$ cat src/rtl/sa_tile_arbiter_if.sv
// Request/grant and beat-issue bundle between tile requesters, the tile arbiter
// and the systolic array input path.
interface sa_tile_arbiter_if #(
  parameter int NUM_REQ = 4,
  parameter int ROWS    = 4,
  parameter int WID_W   = 8
);
  logic [NUM_REQ-1:0]       req_valid;
  logic [NUM_REQ*WID_W-1:0] req_wid;
  logic                     fifo_has_space;
  logic                     drained;
  logic [NUM_REQ-1:0]       gnt;
  logic                     gnt_pulse;
  logic                     weight_enable;
  logic                     input_enable;
  logic [$clog2(ROWS)-1:0]  row_sel;
  logic                     new_weight;
  logic                     tile_done;

  modport master (
    output req_valid, req_wid, fifo_has_space, drained,
    input  gnt, gnt_pulse, weight_enable, input_enable, row_sel, new_weight, tile_done
  );

  modport slave (
    input  req_valid, req_wid, fifo_has_space, drained,
    output gnt, gnt_pulse, weight_enable, input_enable, row_sel, new_weight, tile_done
  );
endinterface

$ cat src/rtl/sa_tile_arbiter.sv
// Round-robin owner arbitration for a systolic array: weight load, input stream, drain.
// Optional macro SA_ARB_WEIGHT_REUSE_EN skips the weight load when the weight set is already resident.
module sa_tile_arbiter #(
  parameter int NUM_REQ = 4,
  parameter int ROWS    = 4,
  parameter int WID_W   = 8
) (
  input logic             CLK,
  input logic             nRST,
  sa_tile_arbiter_if.slave arb
);
  localparam int IDX_W = $clog2(NUM_REQ);
  localparam int ROW_W = $clog2(ROWS);

  typedef enum logic [1:0] {
    IDLE   = 2'd0,
    LOAD   = 2'd1,
    STREAM = 2'd2,
    DRAIN  = 2'd3
  } state_t;

  state_t             state_r;
  state_t             state_s;
  logic [NUM_REQ-1:0] gnt_r;
  logic               gnt_pulse_r;
  logic               new_weight_r;
  logic               tile_done_r;
  logic [ROW_W-1:0]   row_sel_r;
  logic [IDX_W-1:0]   rr_ptr_r;
  logic [IDX_W-1:0]   owner_r;
  logic [IDX_W-1:0]   sel_s;
  logic               found_s;
  logic               need_load_s;
  logic               last_row_s;
  logic               weight_enable_s;
  logic               input_enable_s;

  assign last_row_s = (row_sel_r == ROW_W'(ROWS - 1));

  // Pick the first pending requester at or after rr_ptr, wrapping cyclically.
  always_comb begin
    logic [IDX_W-1:0] cand;
    logic             hit;
    found_s = 1'b0;
    sel_s   = rr_ptr_r;
    for (int k = 0; k < NUM_REQ; k++) begin
      cand    = rr_ptr_r + IDX_W'(k);
      hit     = arb.req_valid[cand] && !found_s;
      sel_s   = hit ? cand : sel_s;
      found_s = found_s | hit;
    end
  end

`ifdef SA_ARB_WEIGHT_REUSE_EN
  logic               last_valid_r;
  logic [WID_W-1:0]   last_wid_r;
  logic [WID_W-1:0]   tile_wid_r;
  logic [WID_W-1:0]   sel_wid_s;

  assign sel_wid_s   = arb.req_wid[sel_s*WID_W +: WID_W];
  assign need_load_s = !(last_valid_r && (sel_wid_s == last_wid_r));

  // The tile's ID is frozen at grant so later req_wid changes cannot leak in.
  always_ff @(posedge CLK) begin
    if (!nRST) begin
      last_valid_r <= 1'b0;
      last_wid_r   <= '0;
      tile_wid_r   <= '0;
    end else if (state_r == IDLE && found_s) begin
      tile_wid_r <= sel_wid_s;
    end else if (state_r == LOAD && arb.fifo_has_space && last_row_s) begin
      last_wid_r   <= tile_wid_r;
      last_valid_r <= 1'b1;
    end
  end
`else
  logic unused_wid_s;

  // Without reuse every tile reloads, so the weight-set IDs are irrelevant.
  assign unused_wid_s = ^arb.req_wid;
  assign need_load_s  = 1'b1;
`endif

  // State register.
  always_ff @(posedge CLK) begin
    if (!nRST) state_r <= IDLE;
    else       state_r <= state_s;
  end

  // Next-state logic.
  always_comb begin
    state_s = state_r;
    case (state_r)
      IDLE: begin
        if (found_s) state_s = need_load_s ? LOAD : STREAM;
        else         state_s = IDLE;
      end
      LOAD: begin
        if (arb.fifo_has_space && last_row_s) state_s = STREAM;
        else                                  state_s = LOAD;
      end
      STREAM: begin
        if (arb.fifo_has_space && last_row_s) state_s = DRAIN;
        else                                  state_s = STREAM;
      end
      DRAIN: begin
        if (arb.drained) state_s = IDLE;
        else             state_s = DRAIN;
      end
      default: state_s = IDLE;
    endcase
  end

  // Beat strobes follow the current cycle's fifo space so a stall never issues a beat.
  always_comb begin
    weight_enable_s = 1'b0;
    input_enable_s  = 1'b0;
    if (nRST) begin
      weight_enable_s = (state_r == LOAD)   && arb.fifo_has_space;
      input_enable_s  = (state_r == STREAM) && arb.fifo_has_space;
    end else begin
      weight_enable_s = 1'b0;
      input_enable_s  = 1'b0;
    end
  end

  // Grant ownership, row counter and round-robin pointer.
  always_ff @(posedge CLK) begin
    if (!nRST) begin
      gnt_r        <= '0;
      gnt_pulse_r  <= 1'b0;
      new_weight_r <= 1'b0;
      tile_done_r  <= 1'b0;
      row_sel_r    <= '0;
      rr_ptr_r     <= '0;
      owner_r      <= '0;
    end else begin
      gnt_pulse_r <= 1'b0;
      tile_done_r <= 1'b0;
      case (state_r)
        IDLE: begin
          if (found_s) begin
            gnt_r        <= NUM_REQ'(1) << sel_s;
            owner_r      <= sel_s;
            gnt_pulse_r  <= 1'b1;
            new_weight_r <= need_load_s;
            row_sel_r    <= '0;
          end
        end
        LOAD, STREAM: begin
          if (arb.fifo_has_space) begin
            row_sel_r <= last_row_s ? '0 : row_sel_r + ROW_W'(1);
          end
        end
        DRAIN: begin
          if (arb.drained) begin
            tile_done_r  <= 1'b1;
            gnt_r        <= '0;
            new_weight_r <= 1'b0;
            rr_ptr_r     <= owner_r + IDX_W'(1);
          end
        end
        default: begin
          gnt_r <= '0;
        end
      endcase
    end
  end

  assign arb.gnt           = gnt_r;
  assign arb.gnt_pulse     = gnt_pulse_r;
  assign arb.weight_enable = weight_enable_s;
  assign arb.input_enable  = input_enable_s;
  assign arb.row_sel       = row_sel_r;
  assign arb.new_weight    = new_weight_r;
  assign arb.tile_done     = tile_done_r;
endmodule
$ cat src/flat_wrapper.sv
// flat-port wrapper written by rule: the top's interface ports become plain ports
module sa_tile_arbiter_flat 
#(
  parameter int NUM_REQ = 4,
  parameter int ROWS    = 4,
  parameter int WID_W   = 8
)
  (CLK, nRST, arb_req_valid, arb_req_wid, arb_fifo_has_space, arb_drained, arb_gnt, arb_gnt_pulse, arb_weight_enable, arb_input_enable, arb_row_sel, arb_new_weight, arb_tile_done);
  sa_tile_arbiter_if #(.NUM_REQ(NUM_REQ), .ROWS(ROWS), .WID_W(WID_W)) arb_i ();
  input logic CLK;
  input logic nRST;
  input wire logic [$bits(arb_i.req_valid)-1:0] arb_req_valid;
  input wire logic [$bits(arb_i.req_wid)-1:0] arb_req_wid;
  input wire logic [$bits(arb_i.fifo_has_space)-1:0] arb_fifo_has_space;
  input wire logic [$bits(arb_i.drained)-1:0] arb_drained;
  output wire logic [$bits(arb_i.gnt)-1:0] arb_gnt;
  output wire logic [$bits(arb_i.gnt_pulse)-1:0] arb_gnt_pulse;
  output wire logic [$bits(arb_i.weight_enable)-1:0] arb_weight_enable;
  output wire logic [$bits(arb_i.input_enable)-1:0] arb_input_enable;
  output wire logic [$bits(arb_i.row_sel)-1:0] arb_row_sel;
  output wire logic [$bits(arb_i.new_weight)-1:0] arb_new_weight;
  output wire logic [$bits(arb_i.tile_done)-1:0] arb_tile_done;
  assign arb_i.req_valid = arb_req_valid;
  assign arb_i.req_wid = arb_req_wid;
  assign arb_i.fifo_has_space = arb_fifo_has_space;
  assign arb_i.drained = arb_drained;
  assign arb_gnt = arb_i.gnt;
  assign arb_gnt_pulse = arb_i.gnt_pulse;
  assign arb_weight_enable = arb_i.weight_enable;
  assign arb_input_enable = arb_i.input_enable;
  assign arb_row_sel = arb_i.row_sel;
  assign arb_new_weight = arb_i.new_weight;
  assign arb_tile_done = arb_i.tile_done;
  sa_tile_arbiter #(.NUM_REQ(NUM_REQ), .ROWS(ROWS), .WID_W(WID_W)) u_core (.CLK(CLK), .nRST(nRST), .arb(arb_i));
endmodule
$ cat config.mk
export PLATFORM = ihp-sg13g2
export DESIGN_NAME = sa_tile_arbiter_flat
export DESIGN_NICKNAME = d
export VERILOG_FILES = /design/src/rtl/sa_tile_arbiter_if.sv /design/src/rtl/sa_tile_arbiter.sv /design/src/flat_wrapper.sv
export SDC_FILE = /design/constraint.sdc
export NUM_CORES = 1
export LEC_CHECK = 0
export BUFFER_PORTS_ARGS = -buffer_cell sg13g2_buf_2
export CAP_MARGIN = 15
export CORE_AREA = 18 18 81 84
export DETAILED_ROUTE_END_ITERATION = 6
export DIE_AREA = 0 0 99 102
export GPL_TIMING_DRIVEN = 0
export PLACE_DENSITY_LB_ADDON = 0.15
export SKIP_CTS_REPAIR_TIMING = 1
export SYNTH_ARGS = -nofsm -noshare
export SYNTH_HDL_FRONTEND = slang
export SYNTH_SLANG_ARGS = --single-unit
$ cat constraint.sdc
create_clock -name CLK -period 0.8 [get_ports CLK]
set_input_delay 0.04 -clock CLK [delete_from_list [all_inputs] [get_ports CLK]]
set_output_delay 0.04 -clock CLK [all_outputs]
set_load 0.01 [all_outputs]
==> results of run 1 <==
logic make-up (layout without fill, tap and decap cells):
kind of cell / count (synthesis) / count (layout) / share of synthesized area [%]
XOR/XNOR: 2 / 2 / 1.95
AND/OR/NAND/NOR: 50 / 50 / 29.8
other: 1 / 15 / 0.487
multiplexers: 1 / 1 / 1.22
AO/OA/AOI/OAI: 20 / 20 / 13.3
flip-flops: 15 / 15 / 49.3
buffers and inverters: 8 / 51 / 4.01
synthesized netlist by cell type (all sizes together), types with 3 or more instances:
| cell | number |
|---|---|
| dfrbpq | 15 |
| a21oi | 13 |
| nand2 | 11 |
| nor2 | 11 |
| nand3 | 8 |
| buf | 5 |
| nand2b | 4 |
| o21ai | 4 |
| inv | 3 |
| nor2b | 3 |
| nor3 | 3 |
| or2 | 3 |
critical path, cell delays in order (launching register included):
cell,delay [ns]
dfrbpq_2,0.21
or2_2,0.14
a21oi_2,0.07
o21ai_1,0.08
buf_2,0.11
or3_2,0.17
a21oi_2,0.06
final timing paths:
| check | startpoint | endpoint | slack, ns | cells after the start |
|---|---|---|---|---|
| worst max-delay path | u_core.rr_ptr_r[1]$_SDFFE_PN0P_ | u_core.arb.gnt[0]$_SDFFE_PN0P_ | -0.15 | 6 |
| worst min-delay path | nRST | u_core.state_r[1]$_SDFF_PN0_ | 0.02 | 2 |
| worst max register to register | u_core.rr_ptr_r[1]$_SDFFE_PN0P_ | u_core.arb.gnt[0]$_SDFFE_PN0P_ | -0.15 | 6 |
| worst min register to register | u_core.arb.new_weight$_SDFFE_PN0P_ | u_core.arb.new_weight$_SDFFE_PN0P_ | 0.31 | 2 |
routing by layer:
layer   part of all wire (%)  GRT usage (%)  wire length [um]  up-vias
Metal4                   3.7              0               113        0
Metal5                     0              0                 0        -
Metal2                    58           10.4              1750      356
Metal1                     -              -                 -      438
Metal3                    39           6.02              1170       22
sequential cells by signal, indices dropped and copies added, names as in the netlist:
| signal | flops |
|---|---|
| u_core.arb.gnt_pulse | 1 |
| u_core.rr_ptr_r | 2 |
| u_core.arb.row_sel | 2 |
| u_core.state_r | 2 |
| u_core.arb.gnt | 4 |
| u_core.arb.tile_done | 1 |
| u_core.owner_r | 2 |
| u_core.arb.new_weight | 1 |
through the flow:
stage	power (mW)	std cells	hold slack [ns]	util [%]	cell area [um^2]
floorplan	1.14	111	0.127	-	1600
global placement	1.19	129	0.206	43.9	1760
detailed placement	1.20	133	0.206	44.6	1790
CTS	1.50	139	0.0121	45.9	1840
global route	1.59	154	0.00832	53.7	2150
finish	1.52	154	0.0228	53.7	2150
report_power, final:
part           switching, mW  internal (mW)
registers             0.0108           1.04
logic                 0.0870         0.0824
clock network          0.173          0.127
area by class of cell:
| class | count | area, um^2 |
|---|---|---|
| inverters | 3 | 18.1 |
| plain buffers | 4 | 54.4 |
| multi-input cells | 73 | 764 |
| fillers | 235 | 1860 |
| tie cells | 15 | 109 |
| flip-flops and latches | 15 | 746 |
| clock buffers | 5 | 45.4 |
| repair buffers | 38 | 412 |
| clock inverters | 1 | 5.44 |
==> impl_metrics.env, run 1 <==
export IMPL_outcome="finished, violations left"
export IMPL_violations="setup timing"
export IMPL_cap_violations=0
export IMPL_cp_data_arrival_time_ns=1.01
export IMPL_yosysSeqAreaShare_pct=49.3
export IMPL_area_growth_pct=44.4
export IMPL_final_common_cell="buf_2"
export IMPL_vias=816
export IMPL_hp_class="primary input to flop"
export IMPL_synthCells=97
export IMPL_wl_um=3040
export IMPL_cts_max_level=2
export IMPL_worstMarginPinSlew_ns=0.193
export IMPL_path_class="flop to flop"
export IMPL_rsz0062_at_grt="yes"
export IMPL_antenna_found_initial=0
export IMPL_slew_viol_final=0
export IMPL_die_w_um=99
export IMPL_gp_congestion=0.451
export IMPL_setup_tns_ns=-0.745
export IMPL_avgViaCountPerCell=5.30
export IMPL_critical_path_startpoint_type="flop"
export IMPL_cts_sink_count=15
export IMPL_hold_viol=0
export IMPL_route_detailed_wl_per_inst_um=19.7
export IMPL_grt_pass1_vias=738
export IMPL_cts_made_buffers=5
export IMPL_synth_top_cell_by_area="dfrbpq_1"
export IMPL_leakage_nw=129
export IMPL_peakVddDrop_mv=4.12
export IMPL_port_buffers=18
export IMPL_slew_headroom_pct=92.3
export IMPL_core_area_um2=4010
export IMPL_ys_ff_latch=15
export IMPL_dieHeight_um=102
export IMPL_cp_end_kind="flop"
export IMPL_setup_slack_ns=-0.148
export IMPL_drv_fanout=0
export IMPL_fin_crit_sh_pct=118
export IMPL_synth_top_area_share_pct=49.3
export IMPL_clockBufferDepth=2
export IMPL_synth_area_leaders="dfrbpq_1 49%, a21oi_1 7.3%, nand2_1 5.4%"
export IMPL_grt_pass1_wl_um=4320
export IMPL_final_cell_mix="27 x buf_2, 15 x tiehi, 12 x buf_1"
export IMPL_syn_avg_cell_area_um2=15.4
export IMPL_p_per_area_nw_per_um2=707
export IMPL_postRouteAntennaNets=0
export IMPL_synth_cell_types=27
export IMPL_dpl_hpwl_um=2050
export IMPL_setup_viol=8
export IMPL_fin_worst_skew_ns=0.00631
export IMPL_cp_max_fo=5
export IMPL_ys_warn_count=1
export IMPL_dieArea_um2=10100
export IMPL_ios=51
export IMPL_diodes=0
export IMPL_clkLatencyLatePin_ns=0.18
export IMPL_rows=17
export IMPL_first_pass_iters=4
export IMPL_layout_drive_gt1_share_pct=39.0
export IMPL_grt_use_total_pct=4.01
export IMPL_crit_required_ns=0.86
export IMPL_start_util_pct=37.2
export IMPL_grt_max_degree=9
export IMPL_synth_ff_type="dfrbpq_1"
export IMPL_drc=0
export IMPL_taps=0
export IMPL_nets=195
export IMPL_dp_slack_ns=-0.306
export IMPL_drtIter0Drc=52
export IMPL_grt_ovfl_total=0
export IMPL_clock_root_buffer="buf_2"
export IMPL_cts_tree="done"
export IMPL_synth_area_um2=1490
export IMPL_fin_crit_ns=0.948
export IMPL_max_freq_mhz=1060
export IMPL_clk_pin_slew_ns=0.05
(Power assumes the default switching activity.)
==> run 2: changes to the inputs <==
Settings changed: HOLD_SLACK_MARGIN set to 0.05.
==> run 2 against run 1 <==
The run still ends with setup timing unresolved. Design area grew 0.76%. Clock-buffer cell count stayed put. Sequential cell count unchanged. Critical path depth unchanged. First-iteration DRC count grew 17%. Clock power about the same. Via count is 0.61% higher. Critical path type unchanged. Critical endpoint unchanged. Largest power group unchanged. Highest routed layer unchanged.
==> impl_metrics.env, run 2 (synthesis gave the netlist of run 1 again) <==
export IMPL_grt_ovfl_total=0
export IMPL_taps=0
export IMPL_peakVddDrop_mv=4.12
export IMPL_cts_made_buffers=5
export IMPL_largest_reg_flops=4
export IMPL_first_pass_iters=4
export IMPL_fin_util_pct=54.1
export IMPL_grt_pass1_vias=738
export IMPL_slew_headroom_pct=92.3
export IMPL_postRouteAntennaNets=0
export IMPL_die_w_um=99
export IMPL_setup_slack_ns=-0.148
export IMPL_p_switching_mw=0.271
export IMPL_final_common_cell="buf_2"
export IMPL_drc=0
export IMPL_hold_viol=0
export IMPL_critical_path_startpoint_type="flop"
export IMPL_final_cell_mix="27 x buf_2, 15 x tiehi, 12 x buf_1"
export IMPL_fin_crit_sh_pct=118
export IMPL_metal4_length_um=113
export IMPL_switching_share_pct=17.7
export IMPL_cts_max_level=2
export IMPL_cp_data_arrival_time_ns=1.01
export IMPL_path_class="flop to flop"
export IMPL_port_buffers=18
export IMPL_clockBufferDepth=2
export IMPL_ios=51
export IMPL_violations="setup timing"
export IMPL_cap_violations=0
export IMPL_diodes=0
export IMPL_wl_um=3070
export IMPL_fin_crit_ns=0.948
export IMPL_antenna_found_initial=0
export IMPL_grt_pass1_wl_um=4320
export IMPL_crit_required_ns=0.86
export IMPL_core_area_um2=4010
export IMPL_rows=17
export IMPL_dpl_hpwl_um=2050
export IMPL_grt_use_total_pct=4.01
export IMPL_setup_viol=8
export IMPL_hp_class="primary input to flop"
export IMPL_clk_pin_slew_ns=0.05
export IMPL_start_util_pct=37.2
export IMPL_avgViaCountPerCell=5.30
export IMPL_gp_congestion=0.451
export IMPL_cts_sink_count=15
export IMPL_r2r_slack_ns=-0.15
export IMPL_pwr_share_comb_pct=11.3
export IMPL_vias=821
export IMPL_fin_worst_skew_ns=0.00706
export IMPL_route_metal3_wl_um=1180
export IMPL_cts_tree="done"
export IMPL_area_growth_pct=45.5
export IMPL_slew_viol_final=0
export IMPL_clkLatencyLatePin_ns=0.18
export IMPL_leakage_nw=128
export IMPL_nets=196
export IMPL_drtIter0Drc=61
export IMPL_route_detailed_wl_per_inst_um=19.8
export IMPL_rsz0062_at_grt="yes"
export IMPL_outcome="finished, violations left"
export IMPL_max_freq_mhz=1060
export IMPL_layout_drive_gt1_share_pct=38.7
export IMPL_power_total_mw=1.53
export IMPL_dieHeight_um=102
export IMPL_dieArea_um2=10100
export IMPL_pwr_share_seq_pct=69.0
export IMPL_drv_fanout=0
export IMPL_intPower_mw=1.25
export IMPL_grt_max_degree=9
export IMPL_clock_root_buffer="buf_2"
export IMPL_cp_end_kind="flop"
export IMPL_drt_metal2_wl_um=1780
export IMPL_cp_max_fo=5
export IMPL_p_per_area_nw_per_um2=703
export IMPL_worstMarginPinSlew_ns=0.193
export IMPL_p_clk_share_pct=19.7
run 2: area by class of cell:
type	instances	area (um^2)
multi-input cells	73	764
fillers	238	1840
tie cells	15	109
flip-flops and latches	15	746
clock buffers	5	45.4
repair buffers	39	428
inverters	3	18.1
plain buffers	4	54.4
clock inverters	1	5.44
run 2: per-layer routing:
| layer | up-vias | part of all wire, % | track usage (%) |
|---|---|---|---|
| Metal4 | 0 | 3.7 | 0 |
| Metal1 | 440 | - | - |
| Metal5 | - | 0 | 0 |
| Metal3 | 22 | 39 | 6.02 |
| Metal2 | 359 | 58 | 10.4 |
run 2: worst paths after layout:
kind,start,to,cells after the start
max,u_core.rr_ptr_r[1]$_SDFFE_PN0P_,u_core.arb.gnt[0]$_SDFFE_PN0P_,6
min,nRST,u_core.arb.gnt[0]$_SDFFE_PN0P_,3
max reg2reg,u_core.rr_ptr_r[1]$_SDFFE_PN0P_,u_core.arb.gnt[0]$_SDFFE_PN0P_,6
min reg2reg,u_core.arb.new_weight$_SDFFE_PN0P_,u_core.arb.new_weight$_SDFFE_PN0P_,2
run 2: worst max-delay path, cell delays in order (launching register included):
cell,delay (ns)
dfrbpq_2,0.21
or2_2,0.14
a21oi_2,0.07
o21ai_1,0.08
buf_2,0.11
or3_2,0.17
a21oi_2,0.06
run 2: stage by stage:
step	std cells	worst slack, ns	instance area [um^2]	TNS, ns	hold WS (ns)
floorplan	111	-0.0660	1600	-0.202	0.127
global placement	129	-0.213	1760	-1.39	0.206
detailed placement	133	-0.306	1790	-3.07	0.206
CTS	139	-0.331	1840	-3.56	0.0121
global route	155	-0.254	2170	-1.70	0.107
finish	155	-0.148	2170	-0.747	0.109
run 2: power groups by stage:
stage | combinational (mW) | sequential, mW | clock, mW
3_5_place_dp | 0.137 | 1.06 | 0
2_1_floorplan | 0.0789 | 1.06 | 0
3_3_place_gp | 0.132 | 1.06 | 0
6_report | 0.172 | 1.05 | 0.300
4_1_cts | 0.138 | 1.05 | 0.319
5_1_grt | 0.191 | 1.05 | 0.353
==> run 3: changes to the inputs <==
Settings changed: GPL_TIMING_DRIVEN 0 to not set, SLEW_MARGIN set to 20.
==> run 3 against run 2 <==
The run still ends with setup timing unresolved. Utilization shrank 1.1 points. Routed wire length is 2.1% lower. Combinational power about the same. Largest cell class is now registers. Sequential share of layout area grew 0.56 points. Clock power up 2%. Design area down 2.1%. First-iteration DRC count grew 46%. Final cell count up 3.2%. Maximum frequency is 1.5% higher. Global-route usage grew 0.22 points.
==> impl_metrics.env, run 3 (synthesis gave the netlist of run 1 again) <==
export IMPL_grt_use_total_pct=4.22
export IMPL_wl_um=3010
export IMPL_clkLatencyLatePin_ns=0.19
export IMPL_violations="setup timing"
export IMPL_diodes=0
export IMPL_dpl_hpwl_um=2160
export IMPL_cp_data_arrival_time_ns=0.99
export IMPL_pwr_share_seq_pct=68.8
export IMPL_first_pass_iters=5
export IMPL_nets=201
export IMPL_r2r_slack_ns=-0.13
export IMPL_path_class="flop to flop"
export IMPL_route_metal3_wl_um=1090
export IMPL_critical_path_startpoint_type="flop"
export IMPL_taps=0
export IMPL_setup_viol=10
export IMPL_avgViaCountPerCell=5.14
export IMPL_gp_congestion=0.451
export IMPL_antenna_found_initial=0
export IMPL_hp_class="primary input to flop"
export IMPL_slew_headroom_pct=91.0
export IMPL_postRouteAntennaNets=0
export IMPL_numPlacedInstances=145
export IMPL_cp_max_fo=5
export IMPL_switching_share_pct=18.0
export IMPL_p_switching_mw=0.275
export IMPL_start_util_pct=37.2
export IMPL_fin_util_pct=53.0
export IMPL_vias=823
export IMPL_crit_required_ns=0.86
export IMPL_peakVddDrop_mv=6.49
export IMPL_cts_sink_count=15
export IMPL_r2r_end="u_core.arb.gnt[0]$_SDFFE_PN0P_"
export IMPL_grt_ovfl_total=0
export IMPL_fillers=241
export IMPL_grt_pass1_wl_um=4460
export IMPL_cp_end_kind="flop"
export IMPL_worstMarginPinSlew_ns=0.226
export IMPL_power_total_mw=1.53
export IMPL_route_top_layer_used="Metal4"
export IMPL_drv_fanout=0
export IMPL_drc=0
export IMPL_slew_viol_final=0
export IMPL_p_per_area_nw_per_um2=719
export IMPL_fin_crit_ns=0.934
export IMPL_cts_max_level=2
export IMPL_cap_violations=0
export IMPL_postPlaceCellArea_um2=1890
export IMPL_final_cell_mix="29 x buf_2, 18 x buf_1, 15 x tiehi"
export IMPL_r2r_cells=5
export IMPL_metal4_length_um=70
export IMPL_area_growth_pct=42.5
export IMPL_grt_pass1_vias=734
export IMPL_pwr_share_comb_pct=11.1
export IMPL_die_w_um=99
export IMPL_setup_slack_ns=-0.134
export IMPL_leakage_nw=128
export IMPL_grt_max_degree=9
export IMPL_cts_made_buffers=5
export IMPL_dieArea_um2=10100
export IMPL_reg2reg_from="u_core.rr_ptr_r[1]$_SDFFE_PN0P_"
export IMPL_outcome="finished, violations left"
export IMPL_port_buffers=18
export IMPL_rows=17
export IMPL_crit_start="u_core.rr_ptr_r[1]$_SDFFE_PN0P_"
export IMPL_drt_metal2_wl_um=1850
export IMPL_core_area_um2=4010
export IMPL_crit_path_end="u_core.arb.gnt[0]$_SDFFE_PN0P_"
export IMPL_clk_pin_slew_ns=0.05
export IMPL_p_clk_share_pct=20.1
export IMPL_final_common_cell="buf_2"
export IMPL_fin_area_um2=2120
export IMPL_max_freq_mhz=1070
export IMPL_clockBufferDepth=2
export IMPL_route_detailed_wl_per_inst_um=18.8
export IMPL_min_from="arb_fifo_has_space"
export IMPL_ios=51
export IMPL_hold_viol=0
export IMPL_layout_drive_gt1_share_pct=31.9
export IMPL_drtIter0Drc=89
export IMPL_fin_crit_sh_pct=117
export IMPL_dieHeight_um=102
export IMPL_intPower_mw=1.25
export IMPL_fin_worst_skew_ns=0.00926
export IMPL_dp_slack_ns=-0.121
export IMPL_cts_tree="done"
export IMPL_stdcell_count=160
export IMPL_clock_root_buffer="buf_2"
export IMPL_rsz0062_at_grt="yes"
export IMPL_largest_reg_flops=4
[run 3: worst max-delay path, stage by stage (launching register included)]
cell and delay, ns:
dfrbpq_2 0.20, or2_2 0.13, a21oi_2 0.07, o21ai_1 0.14, or3_2 0.20, a21oi_2 0.06
[run 3: metrics by stage]
stage / TNS, ns / hold WS (ns)
3_3_place_gp: -0.453 / 0.205
6_report: -0.670 / 0.108
5_1_grt: -1.49 / 0.104
2_1_floorplan: -0.202 / 0.127
3_5_place_dp: -0.628 / 0.210
4_1_cts: -1.05 / 0.00905
[run 3: per-layer routing]
| metal | track usage (%) | vias to the layer above |
|---|---|---|
| Metal5 | 0 | - |
| Metal4 | 0 | 0 |
| Metal3 | 6.09 | 23 |
| Metal2 | 11.3 | 349 |
| Metal1 | - | 451 |
[run 3: final cells by class]
cell class | count | area (um^2) | area share [%]
Multi-Input combinational cell | 73 | 729 | 34.3
Tie cell | 15 | 109 | 5.12
Clock inverter | 1 | 5.44 | 0.256
Clock buffer | 5 | 45.4 | 2.13
Timing Repair Buffer | 48 | 464 | 21.9
Sequential cell | 15 | 742 | 34.9
Inverter | 3 | 29.0 | 1.37
[run 3: how the worst min path moves through the flow]
stage               cells after the start  slack [ns]                                 end
global placement                        2        0.21        u_core.state_r[1]$_SDFF_PN0_
CTS                                     2       0.009        u_core.state_r[1]$_SDFF_PN0_
floorplan                               1        0.13        u_core.state_r[1]$_SDFF_PN0_
global route                            5        0.10  u_core.arb.row_sel[0]$_SDFFE_PN0P_
detailed placement                      2        0.21        u_core.state_r[1]$_SDFF_PN0_
finish                                  5        0.11  u_core.arb.row_sel[0]$_SDFFE_PN0P_
[run 3: power groups by stage]
stage | logic [mW] | clock network [mW] | registers, mW
floorplan | 0.0789 | 0 | 1.06
global placement | 0.145 | 0 | 1.06
detailed placement | 0.147 | 0 | 1.06
CTS | 0.148 | 0.312 | 1.05
global route | 0.187 | 0.352 | 1.05
finish | 0.170 | 0.307 | 1.05
